`config.mk`:
```
export PLATFORM = ihp-sg13g2
export DESIGN_NAME = uart_rx_flat
export DESIGN_NICKNAME = d
export VERILOG_FILES = /design/src/rtl/uart_rx_if.sv /design/src/rtl/uart_rx.sv /design/src/flat_wrapper.sv
export SDC_FILE = /design/constraint.sdc
export NUM_CORES = 1
export LEC_CHECK = 0
export ABC_CLOCK_PERIOD_IN_PS = 2100
export BUFFER_PORTS_ARGS = -buffer_cell sg13g2_buf_2
export CORE_UTILIZATION = 54
export CTS_CLUSTER_SIZE = 8
export DETAILED_ROUTE_END_ITERATION = 8
export GPL_ROUTABILITY_DRIVEN = 1
export GPL_TIMING_DRIVEN = 0
export PLACE_DENSITY = 0.76
export RECOVER_POWER = 25
export SYNTH_ARGS = -nofsm -noshare
export SYNTH_HDL_FRONTEND = slang
export SYNTH_SLANG_ARGS = --single-unit
```
`constraint.sdc`:
```
create_clock -name i_clock -period 2.1 [get_ports i_clock]
set_input_delay 0.21 -clock i_clock [delete_from_list [all_inputs] [get_ports i_clock]]
set_output_delay 0.21 -clock i_clock [all_outputs]
set_load 0.005 [all_outputs]
```
`src/rtl/uart_rx_if.sv`:
```
// Serial-line side of the UART receiver: line and baud tick in, received word and status out.
// The master drives the line and the tick; the slave is the receiver.
interface uart_rx_if #(
  parameter int DATA_WIDTH = 8
);
  logic                  i_tick;
  logic                  i_rx;
  logic [DATA_WIDTH-1:0] o_data_byte;
  logic                  o_rx_done;
  logic                  o_parity_err;
  logic                  o_frame_err;

  modport master (
    output i_tick, i_rx,
    input  o_data_byte, o_rx_done, o_parity_err, o_frame_err
  );
  modport slave (
    input  i_tick, i_rx,
    output o_data_byte, o_rx_done, o_parity_err, o_frame_err
  );
endinterface

```
`src/rtl/uart_rx.sv`:
```
// 16x-oversampling UART receiver: start, DATA_WIDTH bits LSB first, optional parity, STOP_WIDTH stops.
// Results are loaded in DONE and appear with a one-clock o_rx_done pulse.
module uart_rx #(
  parameter int DATA_WIDTH   = 8,
  parameter int STOP_WIDTH   = 1,
  parameter int PARITY_WIDTH = 1,
  parameter int PARITY_ODD   = 0
) (
  input  logic      i_clock,
  input  logic      i_reset,
  uart_rx_if.slave  rx_if
);
  localparam int IW = (DATA_WIDTH > 1) ? $clog2(DATA_WIDTH) : 1;

  typedef enum logic [2:0] {
    S_IDLE = 3'd0, S_START = 3'd1, S_DATA = 3'd2,
    S_PARITY = 3'd3, S_STOP = 3'd4, S_DONE = 3'd5
  } state_t;

  state_t                r_state, w_next;
  logic                  r_rx_meta, r_rx_s, r_armed;
  logic [3:0]            r_tick_cnt;
  logic [IW-1:0]         r_bit_idx;
  logic                  r_stop_idx;
  logic [DATA_WIDTH-1:0] r_shift, r_data;
  logic                  r_par_err, r_frame_err, r_par_out, r_frame_out, r_done;
  logic                  w_mid, w_end, w_last_bit, w_last_stop;
  logic                  w_smp_data, w_smp_par, w_smp_stop, w_load;

  assign w_mid       = rx_if.i_tick && (r_tick_cnt == 4'd7);
  assign w_end       = rx_if.i_tick && (r_tick_cnt == 4'd15);
  assign w_last_bit  = (r_bit_idx == IW'(DATA_WIDTH - 1));
  assign w_last_stop = (STOP_WIDTH == 1) || r_stop_idx;

  always_ff @(posedge i_clock or negedge i_reset) begin
    if (!i_reset) begin
      r_rx_meta <= 1'b1;
      r_rx_s    <= 1'b1;
    end else begin
      r_rx_meta <= rx_if.i_rx;
      r_rx_s    <= r_rx_meta;
    end
  end

  always_ff @(posedge i_clock or negedge i_reset) begin
    if (!i_reset) r_state <= S_IDLE;
    else          r_state <= w_next;
  end

  always_comb begin
    w_next = r_state;
    case (r_state)
      S_IDLE:   if (r_armed && !r_rx_s) w_next = S_START;
      S_START:  if (w_mid) w_next = r_rx_s ? S_IDLE : S_DATA;
      S_DATA:   if (w_end && w_last_bit) w_next = (PARITY_WIDTH != 0) ? S_PARITY : S_STOP;
      S_PARITY: if (w_end) w_next = S_STOP;
      S_STOP:   if (w_end && w_last_stop) w_next = S_DONE;
      S_DONE:   w_next = S_IDLE;
      default:  w_next = S_IDLE;
    endcase
  end

  always_comb begin
    w_smp_data = (r_state == S_DATA)   && w_end;
    w_smp_par  = (r_state == S_PARITY) && w_end;
    w_smp_stop = (r_state == S_STOP)   && w_end;
    w_load     = (r_state == S_DONE);
  end

  always_ff @(posedge i_clock or negedge i_reset) begin
    if (!i_reset) begin
      r_tick_cnt  <= '0;
      r_armed     <= 1'b1;
      r_bit_idx   <= '0;
      r_stop_idx  <= 1'b0;
      r_shift     <= '0;
      r_par_err   <= 1'b0;
      r_frame_err <= 1'b0;
      r_data      <= '0;
      r_par_out   <= 1'b0;
      r_frame_out <= 1'b0;
      r_done      <= 1'b0;
    end else begin
      r_done <= w_load;
      if (r_state != w_next || r_state == S_IDLE) r_tick_cnt <= '0;
      else if (rx_if.i_tick)                      r_tick_cnt <= r_tick_cnt + 4'd1;
      // A low stop bit disarms until the line is seen high again, so a held break yields one frame.
      if (w_load && r_frame_err) r_armed <= 1'b0;
      else if (r_rx_s)           r_armed <= 1'b1;
      if (r_state == S_IDLE) begin
        r_bit_idx   <= '0;
        r_stop_idx  <= 1'b0;
        r_par_err   <= 1'b0;
        r_frame_err <= 1'b0;
      end
      if (w_smp_data) begin
        r_shift[r_bit_idx] <= r_rx_s;
        r_bit_idx          <= r_bit_idx + 1'b1;
      end
      if (w_smp_par)
        r_par_err <= ((^r_shift) ^ r_rx_s) != (PARITY_ODD != 0);
      if (w_smp_stop) begin
        r_frame_err <= r_frame_err | ~r_rx_s;
        r_stop_idx  <= ~r_stop_idx;
      end
      if (w_load) begin
        r_data      <= r_shift;
        r_par_out   <= r_par_err;
        r_frame_out <= r_frame_err;
      end
    end
  end

  assign rx_if.o_data_byte  = r_data;
  assign rx_if.o_rx_done    = r_done;
  assign rx_if.o_parity_err = r_par_out;
  assign rx_if.o_frame_err  = r_frame_out;
endmodule

```
`src/flat_wrapper.sv`:
```
// flat-port wrapper written by rule: the top's interface ports become plain ports
module uart_rx_flat 
#(
  parameter int DATA_WIDTH   = 8,
  parameter int STOP_WIDTH   = 1,
  parameter int PARITY_WIDTH = 1,
  parameter int PARITY_ODD   = 0
)
  (i_clock, i_reset, rx_if_i_tick, rx_if_i_rx, rx_if_o_data_byte, rx_if_o_rx_done, rx_if_o_parity_err, rx_if_o_frame_err);
  uart_rx_if #(.DATA_WIDTH(DATA_WIDTH)) rx_if_i ();
  input  logic i_clock;
  input  logic i_reset;
  input wire logic [$bits(rx_if_i.i_tick)-1:0] rx_if_i_tick;
  input wire logic [$bits(rx_if_i.i_rx)-1:0] rx_if_i_rx;
  output wire logic [$bits(rx_if_i.o_data_byte)-1:0] rx_if_o_data_byte;
  output wire logic [$bits(rx_if_i.o_rx_done)-1:0] rx_if_o_rx_done;
  output wire logic [$bits(rx_if_i.o_parity_err)-1:0] rx_if_o_parity_err;
  output wire logic [$bits(rx_if_i.o_frame_err)-1:0] rx_if_o_frame_err;
  assign rx_if_i.i_tick = rx_if_i_tick;
  assign rx_if_i.i_rx = rx_if_i_rx;
  assign rx_if_o_data_byte = rx_if_i.o_data_byte;
  assign rx_if_o_rx_done = rx_if_i.o_rx_done;
  assign rx_if_o_parity_err = rx_if_i.o_parity_err;
  assign rx_if_o_frame_err = rx_if_i.o_frame_err;
  uart_rx #(.DATA_WIDTH(DATA_WIDTH), .STOP_WIDTH(STOP_WIDTH), .PARITY_WIDTH(PARITY_WIDTH), .PARITY_ODD(PARITY_ODD)) u_core (.i_clock(i_clock), .i_reset(i_reset), .rx_if(rx_if_i));
endmodule
```
## After elaboration in Yosys (flattened, before gate mapping)

Cells that the tools add are included.

- Register bits: 34
- Output and inout port bits: 11

- Add/sub/neg operators: 2
- Order comparisons: 2
- Equal/unequal tests: 9
- Mux-type cells: 19
- Bitwise operators: 3
- Reduce and logical (&&, ||, !) cells: 18

Operator list:

| operator | count |
|---|---|
| 2-to-1 mux 3 bit | 7 |
| one-hot mux 3 bit (5 select lines) | 1 |
| nonzero test 2 bit | 5 |
| equality test 3 bit (second input constant) | 3 |
| logical AND 1 bit | 9 |
| bitwise mux 8 bit | 1 |
| 2-to-1 mux 4 bit | 2 |
| parity 8 bit | 1 |
| equality test 3 x 2 -> 1 bit (second input constant) | 2 |
| 2-to-1 mux 1 bit | 6 |
| adder 4 x 1 -> 4 bit (second input constant) | 1 |
| equality test 4 x 3 -> 1 bit (second input constant) | 1 |
| equality test 4 bit (second input constant) | 1 |
| less-than comparator 3 x 4 -> 1 bit (second input constant) | 1 |
| adder 3 x 1 -> 3 bit (second input constant) | 1 |
| demux 1 bit (select 3 bit) | 1 |
| equality test 3 x 1 -> 1 bit (second input constant) | 1 |
| >= comparator 3 x 1 -> 1 bit (second input constant) | 1 |
| logical NOT 3 bit | 1 |
| != test 3 bit | 1 |
| 2-to-1 mux 2 bit | 1 |
| logical NOT 1 bit | 1 |
| logical OR 1 bit | 1 |
| inverter 1 bit | 1 |
| other kinds (2) | 2 |

## Logic depth before layout (Yosys ltp)

Gate-level depths: netlist of the first run.

- Depth after elaboration: 8
- Depth in mapped cells: 7
- Depth with buffers taken out: 5

## Worst setup path before layout of the first run

No wires, ideal clock.

- Path type: reg2reg
- Start point: register u_core.r_tick_cnt[0]
- End point: register u_core.r_tick_cnt[0]
- Library setup time: 125 ps
- Arrival time: 933 ps
- Data required time: 1975 ps
- Path slack: 1042 ps
- Stages on the path, launching flop included: 8
- Path buffers: 2
- Clock period less this slack: 1058 ps
- Cell sequence: dfrbpq_1 and4_1 buf_2 and2_1 buf_4 a21oi_1 o21ai_1 nor2_1

- Longest elaborated chain between the ends: 8
- Elaborated cells between the ends (all ways): 16
- Those cells by class: add/sub (1); eq/ne (3); mux (7); reduce/logical (5)

RTL lines:

| item | line | source |
|---|---|---|
| start: declaration | uart_rx.sv:22 | `logic [3:0] r_tick_cnt;` |
| start signal: assignment | uart_rx.sv:86 | `else if (rx_if.i_tick) r_tick_cnt <= r_tick_cnt + 4'd1;` |
| equality test 4 bit | uart_rx.sv:31 | `assign w_end = rx_if.i_tick && (r_tick_cnt == 4'd15);` |
| logical AND 1 bit | uart_rx.sv:31 |  |
| logical AND 1 bit | uart_rx.sv:55 | `S_DATA: if (w_end && w_last_bit) w_next = (PARITY_WIDTH != 0) ? S_PARITY : S_STOP;` |
| 2-to-1 mux 3 bit | uart_rx.sv:55 |  |
| one-hot mux 3 bit (5 select lines) | uart_rx.sv:52 | `case (r_state)` |
| != test 3 bit | uart_rx.sv:85 | `if (r_state != w_next \|\| r_state == S_IDLE) r_tick_cnt <= '0;` |
| logical OR 1 bit | uart_rx.sv:85 |  |
| 2-to-1 mux 4 bit or nonzero test 2 bit (tied branches) | -- |  |

Several ways; a longest one is shown, not always the timed one. The select of a mux whose other input is x is not followed.
A chain may end at the register's enable or synchronous reset.

## Final worst setup path of the first run

- Start point: register u_core.r_tick_cnt[0]
- End point: register u_core.r_tick_cnt[3]

Same word-level chain as after synthesis.

==> impl_results.md, run 1 <==
* Input/output buffers at 14
* Status: finished, final reports clean
* Chip width at 109 um
* Detailed-router iteration count before antenna repair at 4
* First-pass GRT wire length at 7.83 mm
* Final wirelength at roughly 4.4 mm
* Mapped Cells at ~160
* Overall power at between 1.5 and 2 mW
* Leak pwr at 137 nW
* CTS max path bufs at 2
* Fin. Hold Viols at 0
* Min-delay worst type: in -> reg
* Seq. cell area at approximately 1700 um2
* Core Footprint at 5240 um2
* Synthesis Warnings at 1
* Metal4 WL at 66 um
* Cells resized by post-CTS repair at 0
* Vias at ~1,200
* Number of clock sinks at 34
* Peak supply drop at 2.56 mV
* Die area at 11,800 um2
* Fin crit share at between 60% and 70%
* CP Launch Type: register
* Slowest CP cell: dfrbpq_1
* #FFs+latches synth at 34
* H-tree Lvls at 3
* Crit end category: register
* Setup TNS at 0 ns
* DR WL/cell at around 22 um
* Slew HR at between 80% and 90%
* Most frequent cells in the layout: dfrbpq_1, buf_1, inv_1
* Setup violators final at 0
* Ant diodes at 0
* Crit-path max FO at 8
* Tapcell count at 0
* Syn_nets at 161
* Clock Latency Late Sink at 0.22 ns
* Drt drc at 0
* Area leader, netlist: dfrbpq_1
* CTS tree: done
* Netlist cell types at 23
* FILL cells at 265
* Initial antenna violation count at 0
* P&R area growth vs syn at 13.3%
* Worst path max stage delay at ~0.23 ns
* PwrDens at 468 nW/um2
* Final nets at 200
* Max-cap violations at 0
* Crit path arrival time at 1.48 ns
* CTS root buf: buf_4
* Leading post-synthesis cells by cell area: dfrbpq_1, mux2_1, xnor2_1
* Final Wtd Congestion at 0.455
* GRT Overall Usage at 5.93%
* Detailed Place HPWL at approximately 3.4 mm
* Post-DRT Antenna Nets at 0
* Max-fanout violation count at 0
* RSZ-0062 raised after global routing: no
* Mapped Area at 2930 um2
* Hold Buf Count CTS at 0
* Min Tclk post-route at 1.38 ns
* Multi-input logic area at 1120 um2
* Largest net degree at the start of global routing at 9
* Row cnt at 19
* Initial Utilization at about 56%
* Clk_skew at 0.00591 ns
* Max-slew violation count at 0
* Vias in the first global route at 1,307
* Core Util, Final at 63.3%
* WS Path Type: reg -> reg
* Grt total ovfl at 0
* Area share of the largest cell type after synthesis at 56.9%
* Metal3 WL at 1.83 mm
* Least-Margin Pin Slew at 0.354 ns
* I/O pin cnt at 15
* Wl on Metal2 at 2.55 mm
* Die Y at roughly 110 um
* Fmax at 0.726 GHz
* Sequential area share after synthesis at between 50% and 60%
* Share of layout cells above drive strength 1 at 12.5%
* Worst path cell trace: and4_1 > buf_2 > and2_1 > buf_4 > buf_1 > a21oi_1 > o21ai_1 > nor2_1
* Vias per cell at roughly 6
* Setup bufs post-CTS at 0
* Clock transition at path regs at 0.04 ns
* Cts bufs inserted at 9
* Syn avg cell area at 18.7 um2
* Most common cell after layout, fill and taps aside: dfrbpq_1
* DR iter-0 viols at approximately 80
* CP required at 2.20 ns
[area by class of cell]
type                            instances  share of cell area, %
Buffer                                 10                   2.46
Clock buffer                            9                   3.94
Clock inverter                          6                  0.984
Inverter                               11                   1.80
Multi-Input combinational cell        102                   33.8
Sequential cell                        34                   50.2
Timing Repair Buffer                   28                   6.83
[cells by family after synthesis]
family / Yosys count / synth area share [%]
buf+inv: 21 / 4.83
xor+xnor: 13 / 6.44
compound gates: 26 / 8.91
simple gates: 50 / 14.9
mux: 13 / 8.06
flops: 34 / 56.9
[final timing paths]
kind                                 startpoint                     endpoint  slack, ns  cells after the start
setup / recovery           u_core.r_tick_cnt[0]         u_core.r_tick_cnt[3]       0.72                      8
hold / removal                       rx_if_i_rx             u_core.r_rx_meta        0.1                      2
setup reg to reg           u_core.r_tick_cnt[0]         u_core.r_tick_cnt[3]       0.72                      8
hold reg to reg                u_core.r_rx_meta                u_core.r_rx_s       0.20                      0
max in group asynchronous               i_reset  u_core.rx_if.o_data_byte[1]       1.46                      3
min in group asynchronous               i_reset            u_core.r_state[1]       0.32                      2
[stage by stage]
step	hold slack, ns	std cells	instance area (um2)	setup slack [ns]
2_1_floorplan	0.184	157	2930	1.04
3_3_place_gp	0.185	171	3060	0.860
3_5_place_dp	0.187	185	3160	0.691
4_1_cts	0.0954	200	3320	0.715
5_1_grt	0.0838	200	3320	0.595
6_report	0.100	200	3320	0.723
[report_power, final]
group	internal (mW)	switching, mW
Clock	0.165	0.155
Combinational	0.0941	0.133
Sequential	0.969	0.0367
Total	1.23	0.325
[worst max-delay path, delay by kind of cell (launching register included)]
family / cells / cell delay, ns
AND/OR/NAND/NOR: 3 / 0.36
flip-flops: 1 / 0.23
buffers and inverters: 3 / 0.36
AO/OA/AOI/OAI: 2 / 0.31
[per-layer routing]
metal	up-vias	GRT usage [%]	share of wire, %
Metal5	-	0	0
Metal4	0	0	1.5
Metal2	529	16.2	57
Metal3	17	8.56	41
Metal1	650	-	-
[registers in the layout, summed over array words and instances, names as in the netlist]
name                       cells
u_core.rx_if.o_parity_err      1
u_core.r_state                 3
u_core.rx_if.o_data_byte       8
u_core.r_shift                 8
u_core.r_armed                 1
u_core.r_bit_idx               3
u_core.r_par_err               1
u_core.rx_if.o_rx_done         1
u_core.r_rx_s                  1
u_core.r_tick_cnt              4
u_core.rx_if.o_frame_err       1
u_core.r_frame_err             1
u_core.r_rx_meta               1
[Yosys cell counts]
cell type	instances
mux2_1	13
buf_4	1
buf_1	8
nor4_2	1
nand2_1	14
a221oi_1	2
xor2_1	4
xnor2_1	9
and2_1	1
o21ai_1	14
dfrbpq_1	34
a22oi_1	6
nand3_1	11
nand4_1	5
buf_2	1
inv_1	11
and3_1	1
a21o_1	1
and4_1	1
a21oi_1	3
nor2b_1	2
or2_1	1
nor2_1	13
Note: power is estimated with default switching activity, not from simulation.
==> inputs of run 2 (changes only) <==
--- a/config.mk
+++ b/config.mk
@@ -5,9 +5,9 @@
 export SDC_FILE = /design/constraint.sdc
 export NUM_CORES = 1
 export LEC_CHECK = 0
-export ABC_CLOCK_PERIOD_IN_PS = 2100
+export ABC_CLOCK_PERIOD_IN_PS = 1200
 export BUFFER_PORTS_ARGS = -buffer_cell sg13g2_buf_2
-export CORE_UTILIZATION = 54
+export CORE_UTILIZATION = 52
 export CTS_CLUSTER_SIZE = 8
 export DETAILED_ROUTE_END_ITERATION = 8
 export GPL_ROUTABILITY_DRIVEN = 1
==> constraint.sdc (replaced) <==
create_clock -name i_clock -period 1.2 [get_ports i_clock]
set_input_delay 0.12 -clock i_clock [delete_from_list [all_inputs] [get_ports i_clock]]
set_output_delay 0.12 -clock i_clock [all_outputs]
set_load 0.005 [all_outputs]
==> impl_results.md, run 2 (same netlist as run 1, synthesis figures left out) <==
* Clock Latency Late Sink at 0.22 ns (about the same)
* Leak pwr at 138 nW (was 137 nW)
* Die Y at 110 um (was 109 um)
* Worst path max stage delay at 0.20 ns (was 0.23 ns)
* Max-slew violation count at 0 (unchanged)
* Reg2reg end: u_core.r_state[0] (was u_core.r_tick_cnt[3])
* Tapcell count at 0 (unchanged)
* Status: finished, final reports clean (unchanged)
* CP Launch Type: register (unchanged)
* Ant diodes at 0 (unchanged)
* Fmax at 0.851 GHz (was 0.726 GHz)
* Post-DRT Antenna Nets at 0 (unchanged)
* Vias at 1,273 (was 1,196)
* Post-Layout Cell Count at 207 (was 200)
* Number of clock sinks at 34 (unchanged)
* Min-delay worst type: in -> reg (unchanged)
* Final Wtd Congestion at 0.455 (about the same)
* Buffers & Inverters on Critical Path at 3 (unchanged)
* Reg2reg start: u_core.r_tick_cnt[1] (was u_core.r_tick_cnt[0])
* Largest net degree at the start of global routing at 9 (unchanged)
* CP delay by family, top: simple AND/OR/NAND/NOR gates (unchanged)
* Row cnt at 19 (unchanged)
* Crit-path max FO at 8 (unchanged)
* DR WL/cell at 23.3 um (was 22.2 um)
* Input/output buffers at 14 (unchanged)
* Worst Reg-to-Reg Cells at 8 (unchanged)
* Peak supply drop at 4.85 mV (was 2.56 mV)
* Share of layout cells above drive strength 1 at 17.4% (was 12.5%)
* Placed inst area at 3150 um2 (was 3160 um2)
* I/O pin cnt at 15 (unchanged)
* Most frequent cells in the layout: dfrbpq_1, buf_1, inv_1, buf_2 (was dfrbpq_1, buf_1, inv_1)
* Core Footprint at 5340 um2 (was 5240 um2)
* CTS max path bufs at 2 (unchanged)
* Fin area at 3440 um2 (was 3320 um2)
* Max-cap violations at 0 (unchanged)
* First-pass GRT wire length at 7.73 mm (was 7.83 mm)
* Fin. Hold Viols at 0 (unchanged)
* Slew HR at 90.2% (was 85.9%)
* Detailed-router iteration count before antenna repair at 4 (unchanged)
* FILL cells at 269 (was 265)
* Seq. cell area at 1670 um2 (about the same)
* Fin crit share at 97.9% (was 65.6%)
* Die area at 12,100 um2 (was 11,800 um2)
* P&R area growth vs syn at 17.3% (was 13.3%)
* Chip width at 110 um (was 109 um)
* Final wirelength at 4.83 mm (was 4.45 mm)
* Min Tclk post-route at 1.17 ns (was 1.38 ns)
* Max-fanout violation count at 0 (unchanged)
* Clock transition at path regs at 0.04 ns (about the same)
* Placed cell count at 184 (was 185)
* DR iter-0 viols at 150 (was 78)
* Grt total ovfl at 0 (unchanged)
* H-tree Lvls at 3 (unchanged)
* Crit path arrival time at 1.28 ns (was 1.48 ns)
* Initial Utilization at 54.8% (was 55.9%)
* CP required at 1.30 ns (was 2.20 ns)
* Multi-input logic area at 1120 um2 (unchanged)
* Crit-path most repeated cell: buf_8
* Setup violators final at 0 (unchanged)
* PwrDens at 818 nW/um2 (was 468 nW/um2)
* CTS root buf: buf_4 (unchanged)
* Slowest CP cell: dfrbpq_2 (was dfrbpq_1)
* Clk_skew at 0.00571 ns (was 0.00591 ns)
* WS Path Type: reg -> reg (unchanged)
* Worst R2R Setup Slack at 0.03 ns (was 0.72 ns)
* Most common cell after layout, fill and taps aside: dfrbpq_1 (unchanged)
* Drt drc at 0 (unchanged)
* Initial antenna violation count at 0 (unchanged)
* Vias in the first global route at 1,256 (was 1,307)
* Hold Startpoint: rx_if_i_tick (was rx_if_i_rx)
* Final nets at 207 (was 200)
* Cts bufs inserted at 9 (unchanged)
* Least-Margin Pin Slew at 0.246 ns (was 0.354 ns)
* Worst path cell trace: and4_1 > buf_8 > and2_1 > buf_4 > buf_8 > nand4_1 > o21ai_1 > mux2_1 (was and4_1 > buf_2 > and2_1 > buf_4 > buf_1 > a21oi_1 > o21ai_1 > nor2_1)
* Min-Delay Path Depth at 3 (was 2)
* GRT Overall Usage at 5.91% (was 5.93%)
* Crit end category: register (unchanged)
* CTS tree: done (unchanged)
* Worst Hold Path EP: u_core.r_tick_cnt[0] (was u_core.r_rx_meta)
* Vias per cell at 6.15 (was 5.98)
* Detailed Place HPWL at 3.57 mm (was 3.40 mm)
==> run 2: metal layers <==
metal | vias to the layer above | GRT usage, % | wire length, um
Metal1 | 658 | - | -
Metal2 | 568 | 16.5 | 2670
Metal3 | 47 | 8.17 | 1920
Metal4 | 0 | 0.119 | 231
Metal5 | - | 0 | 0
==> run 2: metrics by stage <==
stage                     hold WS (ns)  setup TNS, ns  power [mW]  setup slack, ns  util, %
after CTS                      0.00225              0        2.76          0.00613     62.6
after global placement           0.185              0        2.12          0.00477     57.2
after global routing             0.110        -0.0536        2.94          -0.0463     64.3
after floorplan                  0.171              0        2.05            0.142        -
final                            0.137              0        2.81           0.0250     64.3
after detailed placement         0.185         -0.937        2.18           -0.158     58.9
==> run 2: how the worst max path moves through the flow <==
| stage | cells after the start | start | endpoint | slack [ns] |
|---|---|---|---|---|
| after detailed placement | 8 | u_core.r_tick_cnt[0] | u_core.r_tick_cnt[0] | -0.16 |
| after CTS | 9 | u_core.r_tick_cnt[0] | u_core.r_tick_cnt[0] | 0.006 |
| after global routing | 8 | u_core.r_tick_cnt[1] | u_core.r_state[0] | -0.05 |
| final | 8 | u_core.r_tick_cnt[1] | u_core.r_state[0] | 0.03 |
| after floorplan | 7 | u_core.r_tick_cnt[0] | u_core.r_tick_cnt[0] | 0.14 |
| after global placement | 5 | u_core.r_tick_cnt[0] | u_core.r_shift[3] | 0.005 |
==> run 2: cell type report <==
type | count | area share [%]
Clock buffer | 9 | 3.80
Sequential cell | 34 | 48.6
Timing Repair Buffer | 35 | 9.45
Buffer | 10 | 2.80
Multi-Input combinational cell | 102 | 32.6
Clock inverter | 6 | 0.950
Inverter | 11 | 1.74
==> run 2: what timing repair did <==
| action | 4_1_cts | 5_1_grt |
|---|---|---|
| setup buffers | 1 | 6 |
| resized for setup | 5 | 9 |
| setup endpoints to repair | 13 | 21 |
| pin swaps | 2 | 4 |
| endpoints found under the hold margin | 0 | 1 |
| hold buffers | 0 | 1 |
==> run 2: worst min-delay path: stages <==
cell     delay [ns]
buf_2          0.08
xnor2_1        0.08
nor2_1         0.03
==> run 2: report_power, final <==
part           internal [mW]  total [mW]  switching (mW)
sequential              1.71        1.76          0.0568
combinational          0.215       0.489           0.274
clock                  0.289       0.560           0.270
total                   2.21        2.81           0.601
==> inputs of run 3 (changes only) <==
--- a/config.mk
+++ b/config.mk
@@ -5,7 +5,7 @@
 export SDC_FILE = /design/constraint.sdc
 export NUM_CORES = 1
 export LEC_CHECK = 0
-export ABC_CLOCK_PERIOD_IN_PS = 1200
+export ABC_CLOCK_PERIOD_IN_PS = 1050
 export BUFFER_PORTS_ARGS = -buffer_cell sg13g2_buf_2
 export CORE_UTILIZATION = 52
 export CTS_CLUSTER_SIZE = 8
==> constraint.sdc (replaced) <==
create_clock -name i_clock -period 1.05 [get_ports i_clock]
set_input_delay 0.105 -clock i_clock [delete_from_list [all_inputs] [get_ports i_clock]]
set_output_delay 0.105 -clock i_clock [all_outputs]
set_load 0.005 [all_outputs]
==> impl_results.md, run 3 (same netlist as run 1, synthesis figures left out) <==
* Initial antenna violation count at 0 (unchanged)
* Worst path max stage delay at 0.19 ns (was 0.20 ns)
* Clk_skew at 0.00169 ns (was 0.00571 ns)
* Die Y at 110 um (unchanged)
* Placed cell count at 184 (unchanged)
* Min Tclk post-route at 1.09 ns (was 1.17 ns)
* Most frequent cells in the layout: dfrbpq_1, buf_1, inv_1, buf_2, o21ai_1 (was dfrbpq_1, buf_1, inv_1, buf_2)
* Post-Layout Cell Count at 213 (was 207)
* Fin crit share at 103% (was 97.9%)
* Crit end category: register (unchanged)
* Final Wtd Congestion at 0.459 (was 0.455)
* Min-delay worst type: in -> reg (unchanged)
* Worst path cell trace: buf_2 > nand4_1 > nor4_2 > buf_4 > nand4_1 > o21ai_1 (was and4_1 > buf_8 > and2_1 > buf_4 > buf_8 > nand4_1 > o21ai_1 > mux2_1)
* First-pass GRT wire length at 8.26 mm (was 7.73 mm)
* Slowest CP cell: dfrbpq_2 (unchanged)
* Slew HR at 90.8% (was 90.2%)
* GRT Overall Usage at 6.35% (was 5.91%)
* Post-DRT Antenna Nets at 0 (unchanged)
* Drt drc at 0 (unchanged)
* Crit-path max FO at 8 (unchanged)
* Setup violators final at 8 (was 0)
* Ant diodes at 0 (unchanged)
* CP Launch Type: register (unchanged)
* Vias in the first global route at 1,335 (was 1,256)
* WS Path Type: reg -> reg (unchanged)
* Die area at 12,100 um2 (unchanged)
* Least-Margin Pin Slew at 0.232 ns (was 0.246 ns)
* Cts bufs inserted at 9 (unchanged)
* Chip width at 110 um (unchanged)
* Leak pwr at 136 nW (was 138 nW)
* Hold Startpoint: rx_if_i_tick (unchanged)
* RSZ-0062 raised after global routing: yes
* Clock Latency Late Sink at 0.22 ns (about the same)
* Max-slew violation count at 0 (unchanged)
* Vias at 1,301 (was 1,273)
* Clock transition at path regs at 0.04 ns (about the same)
* Crit-path most repeated cell: nand4_1 (was buf_8)
* Core Util, Final at 65.8% (was 64.3%)
* Fin. Hold Viols at 0 (unchanged)
* P&R area growth vs syn at 20.0% (was 17.3%)
* I/O pin cnt at 15 (unchanged)
* Reg2reg start: u_core.r_tick_cnt[0] (was u_core.r_tick_cnt[1])
* Worst Hold Path EP: u_core.r_tick_cnt[0] (unchanged)
* Worst R2R Setup Slack at -0.04 ns (was 0.03 ns)
* H-tree Lvls at 3 (unchanged)
* Peak supply drop at 6.34 mV (was 4.85 mV)
* Detailed-router iteration count before antenna repair at 4 (unchanged)
* Largest net degree at the start of global routing at 9 (unchanged)
* Final hold slack at 0.113 ns (was 0.137 ns)
* PnR worst setup slack at -0.0362 ns (was 0.0250 ns)
* CP required at 1.13 ns (was 1.30 ns)
* Final nets at 212 (was 207)
* Failing checks: setup timing
* Row cnt at 19 (unchanged)
* Input/output buffers at 14 (unchanged)
* Vias per cell at 6.11 (was 6.15)
* Reg2reg end: u_core.r_shift[3] (was u_core.r_state[0])
* Grt total ovfl at 0 (unchanged)
* Number of clock sinks at 34 (unchanged)
* Placement Setup Slack at -0.296 ns (was -0.158 ns)
* CP delay by family, top: simple AND/OR/NAND/NOR gates (unchanged)
* Fmax at 0.921 GHz (was 0.851 GHz)
* Core Footprint at 5340 um2 (unchanged)
* Max-fanout violation count at 0 (unchanged)
* Detailed Place HPWL at 3.48 mm (was 3.57 mm)
* Initial Utilization at 54.8% (unchanged)
* CTS root buf: buf_4 (unchanged)
* Share of layout cells above drive strength 1 at 19.2% (was 17.4%)
* CTS max path bufs at 2 (unchanged)
* Status: finished, violations left (was finished, final reports clean)
* Buffers & Inverters on Critical Path at 2 (was 3)
* DR WL/cell at 22.1 um (was 23.3 um)
* CTS tree: done (unchanged)
* Min-Delay Path Depth at 3 (unchanged)
* PwrDens at 924 nW/um2 (was 818 nW/um2)
* Tapcell count at 0 (unchanged)
* Worst Reg-to-Reg Cells at 6 (was 8)
* DR iter-0 viols at 139 (was 150)
* Max-cap violations at 0 (unchanged)
* Most common cell after layout, fill and taps aside: dfrbpq_1 (unchanged)
* Final wirelength at 4.72 mm (was 4.83 mm)
* Crit path arrival time at 1.17 ns (was 1.28 ns)
[run 3: worst max-delay path by stage]
stage / to / start / cells past startpoint
after global placement: u_core.r_shift[3] / u_core.r_tick_cnt[1] / 5
after global routing: u_core.r_shift[3] / u_core.r_tick_cnt[0] / 6
final: u_core.r_shift[3] / u_core.r_tick_cnt[0] / 6
after floorplan: u_core.r_tick_cnt[0] / u_core.r_tick_cnt[1] / 7
after detailed placement: u_core.r_tick_cnt[1] / u_core.r_tick_cnt[1] / 8
after CTS: u_core.r_shift[3] / u_core.r_tick_cnt[0] / 6
[run 3: layout make-up]
cell class | instances | area (um2)
clock inverter | 6 | 32.7
multi-input combinational | 102 | 1140
clock buffer | 10 | 138
sequential | 34 | 1670
fill | 262 | 1830
timing repair buffer | 44 | 430
inverter | 11 | 59.9
buffer | 6 | 43.5
[run 3: report_power, final]
part / switching, mW / internal (mW) / total, mW
combinational: 0.305 / 0.271 / 0.576
clock: 0.308 / 0.341 / 0.649
sequential: 0.0727 / 1.95 / 2.02
total: 0.685 / 2.56 / 3.25
[run 3: tightest hold or removal path, delay by kind of cell]
family	cells	cell delay [ns]
buf+inv	1	0.08
xor+xnor	1	0.08
simple gates	1	0.03
[run 3: metal layers]
| metal | global-route usage [%] | share of wire [%] | wire length (um) |
|---|---|---|---|
| Metal5 | 0 | 0 | 0 |
| Metal3 | 8.67 | 40 | 1890 |
| Metal2 | 17.6 | 54 | 2540 |
| Metal4 | 0.318 | 6.2 | 291 |
[run 3: repair_timing]
action,in CTS,in global routing
pin swaps,9,5
hold endpoints to repair,1,0
gates resized for setup,18,6
setup buffers,14,4
hold buffers,1,0
gates cloned,0,0
endpoints found under the setup margin,27,26
[run 3: through the flow]
stage	instance area (um2)	total power, mW	TNS (ns)
2_1_floorplan	2930	2.35	0
3_3_place_gp	3060	2.43	-1.67
3_5_place_dp	3150	2.50	-3.50
4_1_cts	3510	3.25	-0.0473
5_1_grt	3510	3.42	-1.29
6_report	3510	3.25	-0.104
